**config.mk**
```make
export PLATFORM = ihp-sg13g2
export DESIGN_NAME = es_spill_fill_flat
export DESIGN_NICKNAME = d
export VERILOG_FILES = /design/src/rtl/es_spill_fill_pkg.sv /design/src/rtl/es_spill_fill_if.sv /design/src/rtl/es_spill_fill_ring_buf.sv /design/src/rtl/es_spill_fill.sv /design/src/flat_wrapper.sv
export SDC_FILE = /design/constraint.sdc
export NUM_CORES = 1
export LEC_CHECK = 0
export ABC_CLOCK_PERIOD_IN_PS = 2400
export BUFFER_PORTS_ARGS = -buffer_cell sg13g2_buf_2
export CAP_MARGIN = 10
export CORE_MARGIN = 24
export CORE_UTILIZATION = 46
export DETAILED_ROUTE_END_ITERATION = 16
export PLACE_DENSITY = 0.65
export SETUP_SLACK_MARGIN = 0.15
export SYNTH_ARGS = -nofsm -noshare
export SYNTH_HDL_FRONTEND = slang
export SYNTH_SLANG_ARGS = --single-unit
```
**constraint.sdc**
```tcl
create_clock -name clk_i -period 2.4 [get_ports clk_i]
set_input_delay 0.36 -clock clk_i [delete_from_list [all_inputs] [get_ports clk_i]]
set_output_delay 0.36 -clock clk_i [all_outputs]
set_load 0.05 [all_outputs]
```
**src/rtl/es_spill_fill_pkg.sv**
```systemverilog
// rtl/es_spill_fill_pkg.sv - shared types and defaults for the execution-stack spill/fill block
package es_pkg;

    localparam int          WIDTH           = 16;
    localparam logic [15:0] SPILL_BASE_DEF  = 16'hF000;
    localparam int          SPILL_WORDS_DEF = 256;

    typedef enum logic [1:0] {
        IDLE  = 2'd0,
        SPILL = 2'd1,
        FILL  = 2'd2
    } es_state_e;

endpackage

```
**src/rtl/es_spill_fill_if.sv**
```systemverilog
// rtl/es_spill_fill_if.sv - ES push/pop command bundle and spill-region memory port
interface es_spill_fill_if
    import es_pkg::*;
#(
    parameter int DEPTH = 8
);
    localparam int CW = $clog2(DEPTH + 1);

    logic             push;
    logic             pop;
    logic             pop_amt;
    logic [WIDTH-1:0] push_val;
    logic [WIDTH-1:0] top_a;
    logic [WIDTH-1:0] top_b;
    logic [CW-1:0]    count;
    logic             busy;
    logic             err;
    logic             mem_req;
    logic             mem_we;
    logic [15:0]      mem_addr;
    logic [WIDTH-1:0] mem_wdata;
    logic [WIDTH-1:0] mem_rdata;
    logic             mem_ack;

    modport master (
        output push, pop, pop_amt, push_val, mem_rdata, mem_ack,
        input  top_a, top_b, count, busy, err, mem_req, mem_we, mem_addr, mem_wdata
    );

    modport slave (
        input  push, pop, pop_amt, push_val, mem_rdata, mem_ack,
        output top_a, top_b, count, busy, err, mem_req, mem_we, mem_addr, mem_wdata
    );

endinterface

```
**src/rtl/es_spill_fill_ring_buf.sv**
```systemverilog
// rtl/es_spill_fill_ring_buf.sv - on-chip circular stack store with top and bottom access
module es_ring_buf
    import es_pkg::*;
#(
    parameter int DEPTH = 8,
    localparam int PW = $clog2(DEPTH),
    localparam int CW = $clog2(DEPTH + 1)
) (
    input  logic             clk_i,
    input  logic             rst_ni,
    input  logic [1:0]       top_pop_n_i,
    input  logic             top_push_i,
    input  logic [WIDTH-1:0] top_val_i,
    input  logic             bot_remove_i,
    input  logic             bot_insert_i,
    input  logic [WIDTH-1:0] bot_val_i,
    output logic [CW-1:0]    count_o,
    output logic [WIDTH-1:0] top_a_o,
    output logic [WIDTH-1:0] top_b_o,
    output logic [WIDTH-1:0] bot_val_o
);

    logic [WIDTH-1:0] slot_q [DEPTH];
    logic [PW-1:0]    bot_ptr_q;
    logic [PW-1:0]    top_ptr_q;
    logic [CW-1:0]    count_q;
    logic [PW-1:0]    wr_ptr;
    logic [PW-1:0]    ins_ptr;

    // top_ptr is the next free slot; a combined pop+push writes where the popped entries were
    assign wr_ptr  = top_ptr_q - PW'(top_pop_n_i);
    assign ins_ptr = bot_ptr_q - PW'(1);

    // Pointer and occupancy update; top and bottom operations never coincide
    always_ff @(posedge clk_i or negedge rst_ni) begin
        if (!rst_ni) begin
            bot_ptr_q <= '0;
            top_ptr_q <= '0;
            count_q   <= '0;
        end else if (bot_remove_i) begin
            bot_ptr_q <= bot_ptr_q + PW'(1);
            count_q   <= count_q - CW'(1);
        end else if (bot_insert_i) begin
            bot_ptr_q <= ins_ptr;
            count_q   <= count_q + CW'(1);
        end else begin
            top_ptr_q <= wr_ptr + PW'(top_push_i);
            count_q   <= count_q - CW'(top_pop_n_i) + CW'(top_push_i);
        end
    end

    // Entry storage, no reset: occupancy gates every read that matters
    always_ff @(posedge clk_i) begin
        if (top_push_i) begin
            slot_q[wr_ptr] <= top_val_i;
        end
        if (bot_insert_i) begin
            slot_q[ins_ptr] <= bot_val_i;
        end
    end

    assign count_o   = count_q;
    assign top_a_o   = (count_q >= CW'(1)) ? slot_q[top_ptr_q - PW'(1)] : '0;
    assign top_b_o   = (count_q >= CW'(2)) ? slot_q[top_ptr_q - PW'(2)] : '0;
    assign bot_val_o = slot_q[bot_ptr_q];

endmodule

```
**src/rtl/es_spill_fill.sv**
```systemverilog
// rtl/es_spill_fill.sv - execution-stack backing store with watermark spill/fill (option: ES_SPILL_STATS_EN)
module es_spill_fill
    import es_pkg::*;
#(
    parameter int          DEPTH       = 8,
    parameter int          HI_WM       = 6,
    parameter int          LO_WM       = 2,
    parameter logic [15:0] SPILL_BASE  = SPILL_BASE_DEF,
    parameter int          SPILL_WORDS = SPILL_WORDS_DEF
) (
    input  logic               clk_i,
    input  logic               rst_ni,
    es_spill_fill_if.slave     es
`ifdef ES_SPILL_STATS_EN
    ,
    output logic [15:0]        spill_events_o,
    output logic [15:0]        fill_events_o
`endif
);

    localparam int CW = $clog2(DEPTH + 1);
    localparam int SW = $clog2(SPILL_WORDS + 1);
    localparam logic [CW-1:0] HI_C    = CW'(HI_WM);
    localparam logic [CW-1:0] LO_C    = CW'(LO_WM);
    localparam logic [CW-1:0] DEPTH_C = CW'(DEPTH);
    localparam logic [SW-1:0] WORDS_C = SW'(SPILL_WORDS);

    es_state_e        state_q;
    logic [SW-1:0]    spill_cnt_q;
    logic             err_q;
    logic             mem_req_q;
    logic             mem_we_q;
    logic [15:0]      mem_addr_q;
    logic [WIDTH-1:0] mem_wdata_q;

    logic [CW-1:0]    count;
    logic [WIDTH-1:0] bot_val;
    logic             due_spill;
    logic             due_fill;
    logic             busy;
    logic             accept;
    logic [1:0]       pop_n;
    logic             underflow;
    logic             overflow;
    logic             do_top;
    logic             spill_ack;
    logic             fill_ack;

    // Watermarks look at registered occupancy, so a transfer is due one cycle after the command
    assign due_spill = (count > HI_C) && (spill_cnt_q < WORDS_C);
    assign due_fill  = (count < LO_C) && (spill_cnt_q != '0);
    assign busy      = (state_q != IDLE) || due_spill || due_fill;
    assign accept    = !busy;

    assign pop_n     = es.pop ? (es.pop_amt ? 2'd2 : 2'd1) : 2'd0;
    assign underflow = accept && es.pop && (count < CW'(pop_n));
    assign overflow  = accept && es.push && !es.pop && (count == DEPTH_C);
    assign do_top    = accept && !underflow && !overflow;

    assign spill_ack = (state_q == SPILL) && es.mem_ack;
    assign fill_ack  = (state_q == FILL) && es.mem_ack;

    es_ring_buf #(
        .DEPTH (DEPTH)
    ) u_ring (
        .clk_i        (clk_i),
        .rst_ni       (rst_ni),
        .top_pop_n_i  (do_top ? pop_n : 2'd0),
        .top_push_i   (do_top && es.push),
        .top_val_i    (es.push_val),
        .bot_remove_i (spill_ack),
        .bot_insert_i (fill_ack),
        .bot_val_i    (es.mem_rdata),
        .count_o      (count),
        .top_a_o      (es.top_a),
        .top_b_o      (es.top_b),
        .bot_val_o    (bot_val)
    );

    // Transfer FSM: request fields are latched on entry and held until the acknowledge
    always_ff @(posedge clk_i or negedge rst_ni) begin
        if (!rst_ni) begin
            state_q     <= IDLE;
            spill_cnt_q <= '0;
            err_q       <= 1'b0;
            mem_req_q   <= 1'b0;
            mem_we_q    <= 1'b0;
            mem_addr_q  <= '0;
            mem_wdata_q <= '0;
        end else begin
            if (underflow || overflow) begin
                err_q <= 1'b1;
            end
            case (state_q)
                IDLE: begin
                    if (due_spill) begin
                        state_q     <= SPILL;
                        mem_req_q   <= 1'b1;
                        mem_we_q    <= 1'b1;
                        mem_addr_q  <= SPILL_BASE + 16'(spill_cnt_q);
                        mem_wdata_q <= bot_val;
                    end else if (due_fill) begin
                        state_q     <= FILL;
                        mem_req_q   <= 1'b1;
                        mem_we_q    <= 1'b0;
                        mem_addr_q  <= SPILL_BASE + 16'(spill_cnt_q) - 16'd1;
                        mem_wdata_q <= '0;
                    end
                end
                SPILL: begin
                    if (es.mem_ack) begin
                        state_q     <= IDLE;
                        mem_req_q   <= 1'b0;
                        mem_we_q    <= 1'b0;
                        spill_cnt_q <= spill_cnt_q + SW'(1);
                    end
                end
                FILL: begin
                    if (es.mem_ack) begin
                        state_q     <= IDLE;
                        mem_req_q   <= 1'b0;
                        spill_cnt_q <= spill_cnt_q - SW'(1);
                    end
                end
                default: begin
                    state_q   <= IDLE;
                    mem_req_q <= 1'b0;
                    mem_we_q  <= 1'b0;
                end
            endcase
        end
    end

    assign es.count     = count;
    assign es.busy      = busy;
    assign es.err       = err_q;
    assign es.mem_req   = mem_req_q;
    assign es.mem_we    = mem_we_q;
    assign es.mem_addr  = mem_addr_q;
    assign es.mem_wdata = mem_wdata_q;

`ifdef ES_SPILL_STATS_EN
    logic [15:0] spill_ev_q;
    logic [15:0] fill_ev_q;

    // Saturating transfer counters
    always_ff @(posedge clk_i or negedge rst_ni) begin
        if (!rst_ni) begin
            spill_ev_q <= '0;
            fill_ev_q  <= '0;
        end else begin
            if (spill_ack && (spill_ev_q != 16'hFFFF)) begin
                spill_ev_q <= spill_ev_q + 16'd1;
            end
            if (fill_ack && (fill_ev_q != 16'hFFFF)) begin
                fill_ev_q <= fill_ev_q + 16'd1;
            end
        end
    end

    assign spill_events_o = spill_ev_q;
    assign fill_events_o  = fill_ev_q;
`endif

endmodule
```
**src/flat_wrapper.sv**
```systemverilog
// flat-port wrapper written by rule: the top's interface ports become plain ports
module es_spill_fill_flat import es_pkg::*;
#(
    parameter int          DEPTH       = 8,
    parameter int          HI_WM       = 6,
    parameter int          LO_WM       = 2,
    parameter logic [15:0] SPILL_BASE  = SPILL_BASE_DEF,
    parameter int          SPILL_WORDS = SPILL_WORDS_DEF
)
  (clk_i, rst_ni, es_push, es_pop, es_pop_amt, es_push_val, es_mem_rdata, es_mem_ack, es_top_a, es_top_b, es_count, es_busy, es_err, es_mem_req, es_mem_we, es_mem_addr, es_mem_wdata);
  es_spill_fill_if #(.DEPTH(DEPTH)) es_i ();
  input  logic clk_i;
  input  logic rst_ni;
  input wire logic [$bits(es_i.push)-1:0] es_push;
  input wire logic [$bits(es_i.pop)-1:0] es_pop;
  input wire logic [$bits(es_i.pop_amt)-1:0] es_pop_amt;
  input wire logic [$bits(es_i.push_val)-1:0] es_push_val;
  input wire logic [$bits(es_i.mem_rdata)-1:0] es_mem_rdata;
  input wire logic [$bits(es_i.mem_ack)-1:0] es_mem_ack;
  output wire logic [$bits(es_i.top_a)-1:0] es_top_a;
  output wire logic [$bits(es_i.top_b)-1:0] es_top_b;
  output wire logic [$bits(es_i.count)-1:0] es_count;
  output wire logic [$bits(es_i.busy)-1:0] es_busy;
  output wire logic [$bits(es_i.err)-1:0] es_err;
  output wire logic [$bits(es_i.mem_req)-1:0] es_mem_req;
  output wire logic [$bits(es_i.mem_we)-1:0] es_mem_we;
  output wire logic [$bits(es_i.mem_addr)-1:0] es_mem_addr;
  output wire logic [$bits(es_i.mem_wdata)-1:0] es_mem_wdata;
  assign es_i.push = es_push;
  assign es_i.pop = es_pop;
  assign es_i.pop_amt = es_pop_amt;
  assign es_i.push_val = es_push_val;
  assign es_i.mem_rdata = es_mem_rdata;
  assign es_i.mem_ack = es_mem_ack;
  assign es_top_a = es_i.top_a;
  assign es_top_b = es_i.top_b;
  assign es_count = es_i.count;
  assign es_busy = es_i.busy;
  assign es_err = es_i.err;
  assign es_mem_req = es_i.mem_req;
  assign es_mem_we = es_i.mem_we;
  assign es_mem_addr = es_i.mem_addr;
  assign es_mem_wdata = es_i.mem_wdata;
  es_spill_fill #(.DEPTH(DEPTH), .HI_WM(HI_WM), .LO_WM(LO_WM), .SPILL_BASE(SPILL_BASE), .SPILL_WORDS(SPILL_WORDS)) u_core (.clk_i(clk_i), .rst_ni(rst_ni), .es(es_i));
endmodule
```
**ihp-sg13g2_excerpts/config.mk**
```make
# Excerpt of ihp-sg13g2/config.mk
# The design's config.mk overrides what is set with ?=.
export DONT_USE_CELLS += \
sg13g2_lgcp_1 \
sg13g2_sighold \
sg13g2_slgcp_1 \
sg13g2_dfrbp_2
export CORE_MARGIN ?= 17.5
export PLACE_DENSITY ?= 0.65
export MIN_ROUTING_LAYER    ?= Metal2
export MAX_ROUTING_LAYER    ?= Metal5
```
**ihp-sg13g2_excerpts/tech.lef**
```lef
# Excerpt of ihp-sg13g2/lef/sg13g2_tech.lef
LAYER Metal2
  TYPE ROUTING ;
  DIRECTION VERTICAL ;
  PITCH 0.48 ;
  WIDTH 0.20 ;
END Metal2
LAYER Metal3
  TYPE ROUTING ;
  DIRECTION HORIZONTAL ;
  PITCH 0.42 ;
  WIDTH 0.20 ;
END Metal3
LAYER Metal4
  TYPE ROUTING ;
  DIRECTION VERTICAL ;
  PITCH 0.48 ;
  WIDTH 0.20 ;
END Metal4
LAYER Metal5
  TYPE ROUTING ;
  DIRECTION HORIZONTAL ;
  PITCH 0.42 ;
  WIDTH 0.20 ;
END Metal5
# Excerpt of ihp-sg13g2/lef/sg13g2_stdcell.lef
SITE CoreSite
  CLASS CORE ;
  SIZE 0.48 BY 3.78 ;
END CoreSite
```
**ihp-sg13g2_excerpts/setRC.tcl**
```tcl
# Excerpt of ihp-sg13g2/setRC.tcl
# Resistance in kohm and capacitance in pF, per um of wire. Final timing uses extracted values instead.
set_layer_rc -layer Metal2 -resistance 2.53519E-03 -capacitance 1.69121E-04
set_layer_rc -layer Metal3 -resistance 1.54329E-03 -capacitance 1.82832E-04
set_layer_rc -layer Metal4 -resistance 6.31424E-04 -capacitance 1.66454E-04
set_layer_rc -layer Metal5 -resistance 6.84051E-04 -capacitance 8.57431E-05
set_wire_rc -signal -resistance 2.07259E-03 -capacitance 1.73072E-04
set_wire_rc -clock -resistance 2.48603E-03 -capacitance 1.44812E-04
```
**ihp-sg13g2_excerpts/cells.lib**
```liberty
/* Parts of the Liberty data used for synthesis and timing (excerpt, values as in the source). It
   holds, for a selection of cell families, the type with the most total area after synthesis of run
   1. It also covers part of the worst setup path after synthesis of run 1. Some of that path's arcs
   have their delay table, with only the index points near the path's slews and loads. Of an arc's
   conditions, only those that set its delay on the path are kept. Further tables are examples, with
   their first few index points only. Everything else is left out. */
/* ihp-sg13g2/lib/sg13g2_stdcell_typ_1p20V_25C.lib */
library (sg13g2_stdcell_typ_1p20V_25C) {
  delay_model : table_lookup;
  capacitive_load_unit (1,pf);
  leakage_power_unit : "1pW";
  time_unit : "1ns";
  voltage_unit : "1V";
  nom_temperature : 25;
  nom_voltage : 1.2;
  operating_conditions (sg13g2_stdcell_typ_1p20V_25C) {
    process : 1;
    temperature : 25;
    voltage : 1.2;
  }
  lu_table_template (TIMING_DELAY_7x7ds1) {
    variable_1 : input_net_transition;
    variable_2 : total_output_net_capacitance;
  }
  power_lut_template (passive_POWER_7x1ds1) {
    variable_1 : input_transition_time;
  }
  cell (sg13g2_a221oi_1) {
    area : 14.5152;
    pin (Y) {
      direction : "output";
      function : "!((A1*A2)+(B1*B2)+C1)";
      timing () {
        related_pin : "A1";
        timing_sense : negative_unate;
        timing_type : combinational;
        when : "(A2 * B1 * !B2 * !C1)";
        cell_rise (TIMING_DELAY_7x7ds1) {
          index_1 ("0.0186, 0.0966");
          index_2 ("0.001, 0.0234");
          values ( \
            "0.10679, 0.30735", \
            "0.135137, 0.3378" \
          );
        }
      }
    }
    pin (A1) {
      direction : "input";
      capacitance : 0.00296655;
      rise_capacitance : 0.00294125;
      fall_capacitance : 0.00299185;
    }
    pin (A2) {
      direction : "input";
      capacitance : 0.00300247;
      rise_capacitance : 0.00305076;
      fall_capacitance : 0.00295419;
    }
    pin (B1) {
      direction : "input";
      capacitance : 0.00292453;
      rise_capacitance : 0.00291621;
      fall_capacitance : 0.00293285;
    }
    pin (B2) {
      direction : "input";
      capacitance : 0.00302059;
      rise_capacitance : 0.00308525;
      fall_capacitance : 0.00295594;
    }
    pin (C1) {
      direction : "input";
      capacitance : 0.0028559;
      rise_capacitance : 0.00293337;
      fall_capacitance : 0.00277843;
    }
  }
  cell (sg13g2_buf_4) {
    area : 14.5152;
    pin (X) {
      direction : "output";
      function : "A";
      timing () {
        related_pin : "A";
        timing_sense : positive_unate;
        timing_type : combinational;
        cell_fall (TIMING_DELAY_7x7ds1) {
          index_1 ("0.0966, 0.174");
          index_2 ("0.001, 0.0936");
          values ( \
            "0.0998451, 0.165055", \
            "0.124525, 0.191821" \
          );
        }
      }
    }
    pin (A) {
      direction : "input";
      capacitance : 0.00370215;
      rise_capacitance : 0.0038592;
      fall_capacitance : 0.00354511;
    }
  }
  cell (sg13g2_dfrbpq_1) {
    area : 48.9888;
    cell_leakage_power : 510.516;
    pin (Q) {
      direction : "output";
      function : "IQ";
      timing () {
        related_pin : "CLK";
        timing_sense : non_unate;
        timing_type : rising_edge;
        cell_fall (TIMING_DELAY_7x7ds1) {
          index_1 ("0.0186, 0.0966");
          index_2 ("0.0234, 0.039, 0.0648");
          values ( \
            "0.209118, 0.243731, 0.300859", \
            "0.246853, 0.281603, 0.338701" \
          );
        }
      }
    }
    pin (CLK) {
      direction : "input";
      capacitance : 0.00276968;
      rise_capacitance : 0.00296935;
      fall_capacitance : 0.00253673;
      internal_power () {
        rise_power (passive_POWER_7x1ds1) {
          index_1 ("0.0186, 0.0966, 0.174");
          values ( \
            "0.0110468, 0.0106605, 0.0106869" \
          );
        }
      }
    }
    pin (D) {
      direction : "input";
      capacitance : 0.00141962;
      rise_capacitance : 0.00140953;
      fall_capacitance : 0.00142972;
    }
    pin (RESET_B) {
      direction : "input";
      capacitance : 0.00508666;
      rise_capacitance : 0.00509659;
      fall_capacitance : 0.00507838;
    }
    ff (IQ,IQN) {
      clear : "RESET_B'";
      clocked_on : "CLK";
      next_state : "D";
    }
  }
  cell (sg13g2_mux2_1) {
    area : 18.144;
    cell_leakage_power : 246.339;
    pin (X) {
      direction : "output";
      function : "(!S*A0)+(S*A1)";
    }
    pin (A0) {
      direction : "input";
      capacitance : 0.00278055;
      rise_capacitance : 0.00282301;
      fall_capacitance : 0.00273808;
    }
    pin (A1) {
      direction : "input";
      capacitance : 0.00288461;
      rise_capacitance : 0.0029269;
      fall_capacitance : 0.00284232;
    }
    pin (S) {
      direction : "input";
      capacitance : 0.00505031;
      rise_capacitance : 0.00509659;
      fall_capacitance : 0.00500403;
    }
  }
  cell (sg13g2_nand2_1) {
    area : 7.2576;
    cell_leakage_power : 81.2456;
    pin (Y) {
      direction : "output";
      function : "!(A*B)";
    }
    pin (A) {
      direction : "input";
      capacitance : 0.00288593;
      rise_capacitance : 0.00292764;
      fall_capacitance : 0.00284422;
    }
    pin (B) {
      direction : "input";
      capacitance : 0.00297812;
      rise_capacitance : 0.00309603;
      fall_capacitance : 0.0028602;
    }
  }
  cell (sg13g2_nand3_1) {
    area : 9.072;
    pin (Y) {
      direction : "output";
      function : "!(A*B*C)";
      timing () {
        related_pin : "C";
        timing_sense : negative_unate;
        timing_type : combinational;
        cell_fall (TIMING_DELAY_7x7ds1) {
          index_1 ("0.0966, 0.174");
          index_2 ("0.001, 0.0234, 0.039");
          values ( \
            "0.0828929, 0.223763, 0.317191", \
            "0.099889, 0.250183, 0.344842" \
          );
        }
      }
    }
    pin (A) {
      direction : "input";
      capacitance : 0.00287977;
      rise_capacitance : 0.00291574;
      fall_capacitance : 0.0028438;
    }
    pin (B) {
      direction : "input";
      capacitance : 0.00300949;
      rise_capacitance : 0.00311491;
      fall_capacitance : 0.00290407;
    }
    pin (C) {
      direction : "input";
      capacitance : 0.00297917;
      rise_capacitance : 0.00310025;
      fall_capacitance : 0.00285809;
    }
  }
}
```
Use of the excerpt's cells after synthesis of run 1 --
Instances and area:
- dfrbpq_1 | count 180, total area 8818.0 um^2
- mux2_1 | count 184, total area 3338.5 um^2
- nand2_1 | count 79, total area 573.4 um^2
- buf_4 | count 16, total area 232.2 um^2
- nand3_1 | count 14, total area 127.0 um^2
- a221oi_1 | count 3, total area 43.5 um^2
- other types (30) | count 450, total area 6819.2 um^2
- all cells | count 926, total area 19951.9 um^2

Worst setup path after synthesis of run 1, arc by arc --
OpenSTA, ideal clock, no wires.
Launch: path kind register -> register, launch clock arrival 0.0000 ns
Arc by arc:
- dfrbpq_1 | arc CLK -> Q, edge in and out rise -> fall, input transition 0.0000 ns, fanout 2, load capacitance 0.0536 pF, arc delay 0.2669 ns
- buf_4 | arc A -> X, edge in and out fall -> fall, input transition 0.1684 ns, fanout 7, load capacitance 0.0226 pF, arc delay 0.1384 ns
- and2_1 | arc B -> X, edge in and out fall -> fall, input transition 0.0377 ns, fanout 1, load capacitance 0.0026 pF, arc delay 0.0742 ns
- buf_2 | arc A -> X, edge in and out fall -> fall, input transition 0.0204 ns, fanout 4, load capacitance 0.0116 pF, arc delay 0.0762 ns
- a221oi_1 | arc A1 -> Y, edge in and out fall -> rise, input transition 0.0312 ns, fanout 3, load capacitance 0.0084 pF, arc delay 0.1776 ns
- and3_1 | arc B -> X, edge in and out rise -> rise, input transition 0.1737 ns, fanout 1, load capacitance 0.0087 pF, arc delay 0.1792 ns
- buf_8 | arc A -> X, edge in and out rise -> rise, input transition 0.0564 ns, fanout 6, load capacitance 0.0210 pF, arc delay 0.0821 ns
- nand3_1 | arc B -> Y, edge in and out rise -> fall, input transition 0.0257 ns, fanout 1, load capacitance 0.0032 pF, arc delay 0.0688 ns
- o21ai_1 | arc A2 -> Y, edge in and out fall -> rise, input transition 0.0620 ns, fanout 4, load capacitance 0.0124 pF, arc delay 0.1570 ns
- nand3_1 | arc C -> Y, edge in and out rise -> fall, input transition 0.1599 ns, fanout 1, load capacitance 0.0084 pF, arc delay 0.1460 ns
- buf_8 | arc A -> X, edge in and out fall -> fall, input transition 0.1022 ns, fanout 7, load capacitance 0.0467 pF, arc delay 0.1184 ns
- buf_16 | arc A -> X, edge in and out fall -> fall, input transition 0.0354 ns, fanout 10, load capacitance 0.0500 pF, arc delay 0.0799 ns
- mux2_1 | arc S -> X, edge in and out fall -> rise, input transition 0.0258 ns, fanout 1, load capacitance 0.0014 pF, arc delay 0.1199 ns
End of the path: arrival time 1.6846 ns, data required time 2.2819 ns, slack 0.5973 ns

==> results of run 1 <==
## logic make-up (layout without fill, tap and decap cells)
group | after synthesis | after routing | synth area share [%]
multiplexers | 268 | 268 | 31.7
AO/OA/AOI/OAI | 137 | 137 | 6.65
AND/OR/NAND/NOR | 188 | 188 | 7.97
flip-flops | 180 | 180 | 44.2
buffers and inverters | 119 | 290 | 7.07
other | 1 | 128 | 0.0364
XOR/XNOR | 33 | 33 | 2.40
## final cells by class
class / count / area (µm²)
clock buffers: 49 / 1500
clock inverters: 12 / 65.3
fillers: 2264 / 19400
inverters: 10 / 54.4
multi-input cells: 626 / 9720
flip-flops and latches: 180 / 8820
tie cells: 128 / 929
repair buffers: 219 / 1900
## state kept, by name, summed over array words and instances (netlist names)
register                 cells
u_core.es.err                1
u_core.es.mem_addr          12
u_core.es.mem_req            1
u_core.es.mem_wdata         16
u_core.es.mem_we             1
u_core.spill_cnt_q           9
u_core.state_q               2
u_core.u_ring.bot_ptr_q      3
u_core.u_ring.count_o        4
u_core.u_ring.slot_q       128
u_core.u_ring.top_ptr_q      3
## timing repair
action                     in CTS  in global routing
pin swaps                       1                  4
setup buffers                   1                  6
gates resized for setup         6                 19
setup endpoints to repair      12                109
## path summary, 6_finish.rpt
| check | from | end | slack [ns] | depth (start not counted) |
|---|---|---|---|---|
| min in group clk_i | u_core.es.mem_addr[4] | u_core.es.mem_addr[4] | 0.28 | 2 |
| hold reg to reg | u_core.es.mem_addr[4] | u_core.es.mem_addr[4] | 0.28 | 2 |
| setup / recovery | u_core.u_ring.top_ptr_q[1] | es_top_b[13] | 0.24 | 7 |
| max in group asynchronous | rst_ni | u_core.spill_cnt_q[0] | 1.58 | 4 |
| hold / removal | rst_ni | u_core.spill_cnt_q[6] | 0.19 | 1 |
| setup reg to reg | u_core.spill_cnt_q[1] | u_core.u_ring.slot_q[1][7] | 0.31 | 8 |
## Yosys cell counts (all sizes together)
cell	n
nor3	6
nand2	81
nand2b	12
or2	3
xnor2	18
nor2b	24
nand3	14
tiehi	1
buf	109
mux4	72
and2	8
a21oi	59
or3	3
xor2	15
or4	3
a22oi	29
nand3b	2
dfrbpq	180
nor2	24
inv	10
mux2	196
nand4	4
a221oi	3
o21ai	43
a21o	3
and3	4
## layer usage
layer	part of all wire, %	wire length, µm
Metal3	45	18900
Metal2	52	21700
Metal5	0.096	40
Metal4	2.7	1140
## worst reg2reg max path, stage by stage (launching register included)
cell and delay, ns:
dfrbpq_1 0.24, or4_1 0.29, o21ai_1 0.20, and3_1 0.25, nand2_2 0.09, o21ai_1 0.23
nand3_1 0.26, buf_2 0.23, mux2_1 0.17
## power by group
part	switching (mW)	internal [mW]
combinational	4.18	3.73
sequential	0.883	5.84
clock	0.996	1.99
==> flow_summary.yaml, run 1 <==
run_status:
  status: "complete, but fails checks"
  violations: "max-fanout violations"
sta:
  relSlewSlack_pct: 84.5
  timing.final.crit_share_pct: 89.9
  setup_violations: 0
  tightest_slew_ns: 0.389
  fin_skew_ns: 0.0133
  hold_viol_final: 0
  holdWs_ns: 0.186
  fanout_violations: 1
  setup_tns_ns: 0
  fin_ws_ns: 0.243
  rsz0062_at_grt: "true"
  drv_slew: 0
  fin_crit_ns: 2.16
  max_freq_mhz: 464
die:
  die_w_um: 256
  initial_core_util_pct: 47.0
  coreArea_mm2: 0.0424
  die_y_um: 256
  tapCellCount: 0
  io_pins: 110
  std_cell_rows: 54
  die-area_mm2: 0.0657
grt:
  overflow: 0
  antenna_found_initial: 0
  first_global_vias: 8198
  grtUsagemetal2_pct: 20.6
  top_usage_layer: "Metal2"
  use_metal4_pct: 0.0597
  grtUsageTotal_pct: 8.39
  grt_max_degree: 17
  use_metal3_pct: 13.6
  grt_pass1_wl_um: 62600
placed_design:
  hpwl_um: 31500
  dp.cells: 1156
  gp_congestion: 0.521
  placed_cell_area_mm2: 0.0213
  port_buffers: 109
  place_ws_ns: 0.237
logic_synthesis:
  syn_inst: 926
  yosys_warnings: 1
  ys_seq_area_share_pct: 44.2
  syn-cell-area_mm2: 0.0200
  synthTopCellsByArea: "dfrbpq_1 (44%), mux2_1 (17%), mux4_1 (14%), nand2_1 (2.9%), a21oi_1 (2.6%)"
  synth_top_area_share_pct: 44.2
  avgSynthCellArea_um2: 21.5
  yosysTopAreaCell: "dfrbpq_1"
  synth_cell_types: 36
  ys_ff_latch: 180
worst_setup_path:
  critPathMaxFanout: 8
  path_cells: "buf_1 -> buf_2 -> buf_2 -> mux2_1 -> a22oi_1 -> a21oi_1 -> buf_2"
  path_common_cell: "buf_2"
  criticalPathCategory: "reg2out"
  cp.buffers_inverters: 4
  max_stage_delay_ns: 0.24
  end_kind: "output pin"
  slowest_stage: "dfrbpq_1"
  crit_required_ns: 2.04
  start_kind: "flip-flop"
  crit_arrival_ns: 1.80
  critPathTopFamily: "buffers and inverters"
job:
  cap_violations: 0
finish:
  utilization_pct: 54.2
  num_antenna_cells: 0
  drive_gt1_share_pct: 17.6
  final_cell_mix: "mux2_1 (184), dfrbpq_1 (179), buf_2 (138)"
  syn2layout_area_growth_pct: 15.2
  final_area_mm2: 0.0230
  nNetsFinal: 1252
  final-instance-count-excl-fill: 1224
  final_common_cell: "mux2_1"
worst_hold_path:
  hold_class: "in2async"
power_and_ir_drop:
  vdd_drop_max_v: 0.0134
  power.density_mw_per_mm2: 766
  power_mw: 17.6
  power_leakage_nw: 1370
clocking:
  cts_made_buffers: 49
  cts_sinks: 180
  cts_root_buf: "buf_8"
  clockBufferDepth: 3
  cts.reportedPaths.clkPinSlew_ns: 0.03
  clk_latency_ns: 0.38
  cts_tree: "done"
  htreeDepth: 5
  holdBufCountCts: 0
routing:
  wl_um: 41800
  routed-via-count: 7917
  drt_iter0_drc: 415
  avgRoutedWirePerCell_um: 34.2
  remaining_drc_errors: 0
  antenna_left: 0
  viasPerCell: 6.47
  drt_pre_antenna_iters: 5
Note: power is estimated with default switching activity, not from simulation.
==> run 2, diff against run 1 <==
--- a/config.mk
+++ b/config.mk
@@ -5,7 +5,7 @@
 export SDC_FILE = /design/constraint.sdc
 export NUM_CORES = 1
 export LEC_CHECK = 0
-export ABC_CLOCK_PERIOD_IN_PS = 2400
+export ABC_CLOCK_PERIOD_IN_PS = 2330
 export BUFFER_PORTS_ARGS = -buffer_cell sg13g2_buf_2
 export CAP_MARGIN = 10
 export CORE_MARGIN = 24
==> constraint.sdc (replaced) <==
create_clock -name clk_i -period 2.33 [get_ports clk_i]
set_input_delay 0.3495 -clock clk_i [delete_from_list [all_inputs] [get_ports clk_i]]
set_output_delay 0.3495 -clock clk_i [all_outputs]
set_load 0.05 [all_outputs]
==> run 2 against run 1 <==
The flow still finishes with violations (max-fanout violations). Total power increased by 3.4%. Final cell count is 0.82% higher. Clock-buffer cell count is the same. Worst hold slack about the same. Utilization up 0.19 points. Clock power rose by 3%. Non-clock buffer count rose by 10. Register-to-register slack got worse by 0.02 ns. Clock skew is 0.0024 ns higher. Global-route usage about the same.
==> flow_summary.yaml, run 2 (same netlist as run 1, synthesis figures left out) <==
power_and_ir_drop:
  vdd_drop_max_v: 0.0138
  power.density_mw_per_mm2: 790
  p_int_mw: 12.0
  comb_power_share_pct: 45.2
  p_switching_mw: 6.26
  switching_share_pct: 34.3
  p_seq_share_pct: 38.0
  clkPwrFrac_pct: 16.8
  power_leakage_nw: 1360
die:
  die_y_um: 256
  coreArea_mm2: 0.0424
  die_w_um: 256
  std_cell_rows: 54
  io_pins: 110
  tapCellCount: 0
  initial_core_util_pct: 47.0
  die-area_mm2: 0.0657
clocking:
  cts_sinks: 180
  htreeDepth: 5
  cts_tree: "done"
  cts.reportedPaths.clkPinSlew_ns: 0.03
  cts_root_buf: "buf_8"
  cts_made_buffers: 49
  clk_latency_ns: 0.38
  clockBufferDepth: 3
  holdBufCountCts: 0
routing:
  wl_metal4_um: 868
  antenna_left: 0
  drt_iter0_drc: 426
  avgRoutedWirePerCell_um: 34.1
  routed-via-count: 7862
  viasPerCell: 6.37
  wl_um: 42000
  wl_metal3_um: 19200
  routedLengthmetal2_um: 21900
  remaining_drc_errors: 0
  drt_pre_antenna_iters: 4
worst_setup_path:
  slowest_stage: "dfrbpq_1"
  max_stage_delay_ns: 0.27
  r2r-start: "u_core.spill_cnt_q[1]"
  path_common_cell: "buf_2"
  crit_arrival_ns: 1.74
  criticalPathCategory: "reg2out"
  end_kind: "output pin"
  path_cells: "buf_2 -> buf_2 -> buf_1 -> mux2_1 -> a22oi_1 -> a21oi_1 -> buf_2"
  startpoint: "u_core.u_ring.top_ptr_q[0]"
  critPathMaxFanout: 7
  start_kind: "flip-flop"
  crit_required_ns: 1.98
grt:
  grtUsagemetal2_pct: 20.1
  overflow: 0
  grt_pass1_wl_um: 62600
  antenna_found_initial: 0
  grtUsageTotal_pct: 8.40
  use_metal4_pct: 0.331
  top_usage_layer: "Metal2"
  first_global_vias: 8257
  grt_max_degree: 17
  use_metal3_pct: 13.8
sta:
  max_freq_mhz: 479
  tightest_slew_ns: 0.402
  holdWs_ns: 0.186
  hold_viol_final: 0
  fin_skew_ns: 0.0157
  relSlewSlack_pct: 84.0
  fin_crit_ns: 2.09
  drv_slew: 0
  fanout_violations: 1
  timing.final.crit_share_pct: 89.7
  setup_tns_ns: 0
  fin_ws_ns: 0.241
  setup_violations: 0
  rsz0062_at_grt: "true"
finish:
  nFillCells: 2273
  largest_reg_flops: 128
  largest-register: "u_core.u_ring.slot_q"
  num_antenna_cells: 0
  final_common_cell: "mux2_1"
  nNetsFinal: 1262
  drive_gt1_share_pct: 17.8
  syn2layout_area_growth_pct: 15.6
  final_cell_mix: "mux2_1 (184), dfrbpq_1 (179), buf_2 (139)"
placed_design:
  hpwl_um: 31700
  place_ws_ns: 0.170
  gp_congestion: 0.519
  port_buffers: 109
worst_hold_path:
  hold_class: "in2async"
job:
  cap_violations: 0
run_status:
  status: "complete, but fails checks"
  violations: "max-fanout violations"
run 2: power groups by stage:
| stage | combinational [mW] | clock [mW] | sequential [mW] |
|---|---|---|---|
| 2_1_floorplan | 6.25 | 0 | 6.83 |
| 3_3_place_gp | 8.07 | 0 | 6.93 |
| 3_5_place_dp | 8.14 | 0 | 6.95 |
| 4_1_cts | 8.20 | 3.09 | 6.92 |
| 5_1_grt | 8.82 | 3.24 | 7.07 |
| 6_report | 8.23 | 3.07 | 6.93 |
run 2: worst paths after layout:
check	end	depth (start not counted)	slack (ns)
setup / recovery	es_top_b[13]	7	0.24
hold / removal	u_core.u_ring.count_o[1]	1	0.19
setup reg to reg	u_core.u_ring.slot_q[7][9]	8	0.29
hold reg to reg	u_core.es.mem_wdata[7]	2	0.28
max in group asynchronous	u_core.spill_cnt_q[2]	3	1.56
min in group clk_i	u_core.es.mem_wdata[7]	2	0.28
run 2: through the flow:
stage	instances	util (%)	total power, mW	area [µm²]
final	1234	54.4	18.2	23100
after global routing	1234	54.4	19.1	23100
after CTS	1225	54.0	18.2	22900
after detailed placement	1164	50.3	15.1	21300
after global placement	1163	50.3	15.0	21300
after floorplan	1053	-	13.1	20900
run 2: metal layers:
metal | up-vias | share of wire (%)
Metal5 | - | 0
Metal4 | 0 | 2.1
Metal3 | 133 | 46
Metal2 | 3674 | 52
Metal1 | 4055 | -
run 2: area by class of cell:
cell class / count / area, µm² / area share [%]
Inverter: 10 / 54.4 / 0.236
Timing Repair Buffer: 229 / 1970 / 8.55
Multi-Input combinational cell: 626 / 9730 / 42.2
Clock inverter: 12 / 65.3 / 0.283
Clock buffer: 49 / 1500 / 6.52
Tie cell: 128 / 929 / 4.03
Sequential cell: 180 / 8820 / 38.2
run 2: worst max-delay path: cells and delay by family (launching register included):
kind                   cells  cell delay, ns
AOI/OAI and AO/OA          2            0.19
buffers and inverters      4            0.70
DFF                        1            0.27
muxes                      1            0.20
run 2: what timing repair did:
item	CTS	global route
gates resized for setup	10	29
setup endpoints to repair	15	136
setup buffers	0	9
pin swaps	0	6
==> run 3, diff against run 2 <==
--- a/config.mk
+++ b/config.mk
@@ -5,13 +5,15 @@
 export SDC_FILE = /design/constraint.sdc
 export NUM_CORES = 1
 export LEC_CHECK = 0
-export ABC_CLOCK_PERIOD_IN_PS = 2330
+export ABC_CLOCK_PERIOD_IN_PS = 2350
 export BUFFER_PORTS_ARGS = -buffer_cell sg13g2_buf_2
 export CAP_MARGIN = 10
 export CORE_MARGIN = 24
 export CORE_UTILIZATION = 46
 export DETAILED_ROUTE_END_ITERATION = 16
+export GPL_ROUTABILITY_DRIVEN = 0
 export PLACE_DENSITY = 0.65
+export RECOVER_POWER = 100
 export SETUP_SLACK_MARGIN = 0.15
 export SYNTH_ARGS = -nofsm -noshare
 export SYNTH_HDL_FRONTEND = slang
==> constraint.sdc (replaced) <==
create_clock -name clk_i -period 2.35 [get_ports clk_i]
set_input_delay 0.3525 -clock clk_i [delete_from_list [all_inputs] [get_ports clk_i]]
set_output_delay 0.3525 -clock clk_i [all_outputs]
set_load 0.05 [all_outputs]
==> run 3 against run 2 <==
The run still ends with max-fanout violations unresolved. Sequential cell count stayed put. Worst hold slack gained 0.090 ns. Wire length is 0.69% higher. Cell area down 0.55%. Global-route usage up 0.11 points. Clock power decreased by 1%. Non-clock buffer count rose by 2. Clock-buffer cell count unchanged. Sequential power shrank 0.9%. Utilization down 0.30 points. Sequential share of layout area increased by 0.21 points. Critical path depth unchanged. Largest power group unchanged.
==> flow_summary.yaml, run 3 (same netlist as run 1, synthesis figures left out) <==
sta:
  tightest_slew_ns: 0.465
  hold_viol_final: 0
  fin_ws_ns: 0.188
  holdWs_ns: 0.276
  setup_tns_ns: 0
  max_freq_mhz: 463
  relSlewSlack_pct: 81.5
  drv_slew: 0
  fanout_violations: 1
  fin_skew_ns: 0.00761
  rsz0062_at_grt: "false"
  setup_violations: 0
  fin_crit_ns: 2.16
  timing.final.crit_share_pct: 92.0
grt:
  grt_pass1_wl_um: 63300
  grt_max_degree: 17
  grtUsageTotal_pct: 8.51
  first_global_vias: 8337
  overflow: 0
  antenna_found_initial: 0
die:
  die_w_um: 256
  std_cell_rows: 54
  die_y_um: 256
  initial_core_util_pct: 47.0
  coreArea_mm2: 0.0424
  die-area_mm2: 0.0657
  tapCellCount: 0
  io_pins: 110
worst_setup_path:
  cp.buffers_inverters: 4
  startpoint: "u_core.u_ring.top_ptr_q[0]"
  r2r-start: "u_core.spill_cnt_q[1]"
  rr_worst_depth: 9
  path_cells: "buf_1 -> buf_2 -> buf_2 -> mux4_1 -> nand2_1 -> a21oi_1 -> buf_2"
  r2r_end: "u_core.u_ring.slot_q[2][3]"
  crit_required_ns: 2.00
  slowest_stage: "dfrbpq_1"
  ff2ff_setup_slack_ns: 0.25
  max_stage_delay_ns: 0.28
  end_kind: "output pin"
  critPathTopFamily: "buffers and inverters"
  criticalPathCategory: "reg2out"
  start_kind: "flip-flop"
  path_common_cell: "buf_2"
  critPathMaxFanout: 8
  crit_arrival_ns: 1.81
worst_hold_path:
  hold_class: "in2async"
routing:
  viasPerCell: 6.38
  wl_um: 42300
  routed-via-count: 7890
  antenna_left: 0
  wl_metal4_um: 966
  avgRoutedWirePerCell_um: 34.2
  drt_iter0_drc: 375
  drt_pre_antenna_iters: 4
  wl_metal3_um: 19100
  remaining_drc_errors: 0
  routedLengthmetal2_um: 22300
finish:
  nNetsFinal: 1264
  largest_reg_flops: 128
  largest-register: "u_core.u_ring.slot_q"
  num_antenna_cells: 0
  final_cell_mix: "mux2_1 (184), dfrbpq_1 (179), buf_1 (156)"
  final-instance-count-excl-fill: 1236
  drive_gt1_share_pct: 11.7
  final_common_cell: "mux2_1"
  syn2layout_area_growth_pct: 15.0
clocking:
  cts_sinks: 180
  cts_root_buf: "buf_8"
  cts_made_buffers: 49
  clk_latency_ns: 0.38
  htreeDepth: 5
  holdBufCountCts: 0
  cts.reportedPaths.clkPinSlew_ns: 0.03
  cts_tree: "done"
  clockBufferDepth: 3
placed_design:
  place_ws_ns: 0.171
  hpwl_um: 32400
  dp.cells: 1163
  port_buffers: 109
job:
  cap_violations: 0
power_and_ir_drop:
  vdd_drop_max_v: 0.0191
  power_leakage_nw: 1360
  power_mw: 17.9
  power.density_mw_per_mm2: 781
run_status:
  status: "complete, but fails checks"
  violations: "max-fanout violations"
run 3: cell count changes in the layout (fill, tap and decap cells not counted):
cell and delta:
and2_1 +1, nand2_2 -1, buf_4 -3, buf_8 +1
and3_1 +1, buf_2 -70, buf_1 +74, nand2_1 +1
and2_2 -1, nor2b_2 -1, and3_2 -1, nor2b_1 +1
run 3: timing repair:
| action | in CTS | in global routing |
|---|---|---|
| setup buffers | 2 | 10 |
| endpoints found under the setup margin | 29 | 96 |
| pin swaps | 1 | 6 |
| gates resized for setup | 14 | 22 |
run 3: worst max path at each step:
stage	end	slack (ns)	depth (start not counted)
final	es_top_a[8]	0.19	7
after global placement	u_core.u_ring.slot_q[0][5]	0.20	8
after detailed placement	u_core.u_ring.slot_q[0][5]	0.17	8
after global routing	es_top_b[15]	0.08	6
after floorplan	u_core.u_ring.slot_q[0][10]	0.55	12
after CTS	es_top_b[14]	0.15	7
run 3: stage by stage:
step | area [µm²] | utilization [%]
after floorplan | 20900 | -
after global placement | 21300 | 50.3
after detailed placement | 21300 | 50.3
after CTS | 23000 | 54.1
after global routing | 22900 | 54.1
final | 22900 | 54.1
run 3: final cells by class:
cell class                 instances  area (µm²)
timing repair buffer             231        1850
tie                              128         929
multi-input combinational        626        9720
sequential                       180        8820
clock buffer                      49        1500
inverter                          10        54.4
fill                            2293       19500
clock inverter                    12        65.3
run 3: power by group:
group	switching [mW]	total [mW]	internal (mW)
clock network	0.997	3.03	2.04
registers	0.908	6.87	5.96
logic	4.29	8.01	3.72
total	6.19	17.9	11.7
run 3: metal layers:
| layer | part of all wire, % | up-vias | global-route usage (%) |
|---|---|---|---|
| Metal5 | 0 | - | 0 |
| Metal4 | 2.3 | 0 | 0 |
| Metal3 | 45 | 139 | 13.8 |
| Metal2 | 53 | 3688 | 20.9 |
| Metal1 | - | 4063 | - |
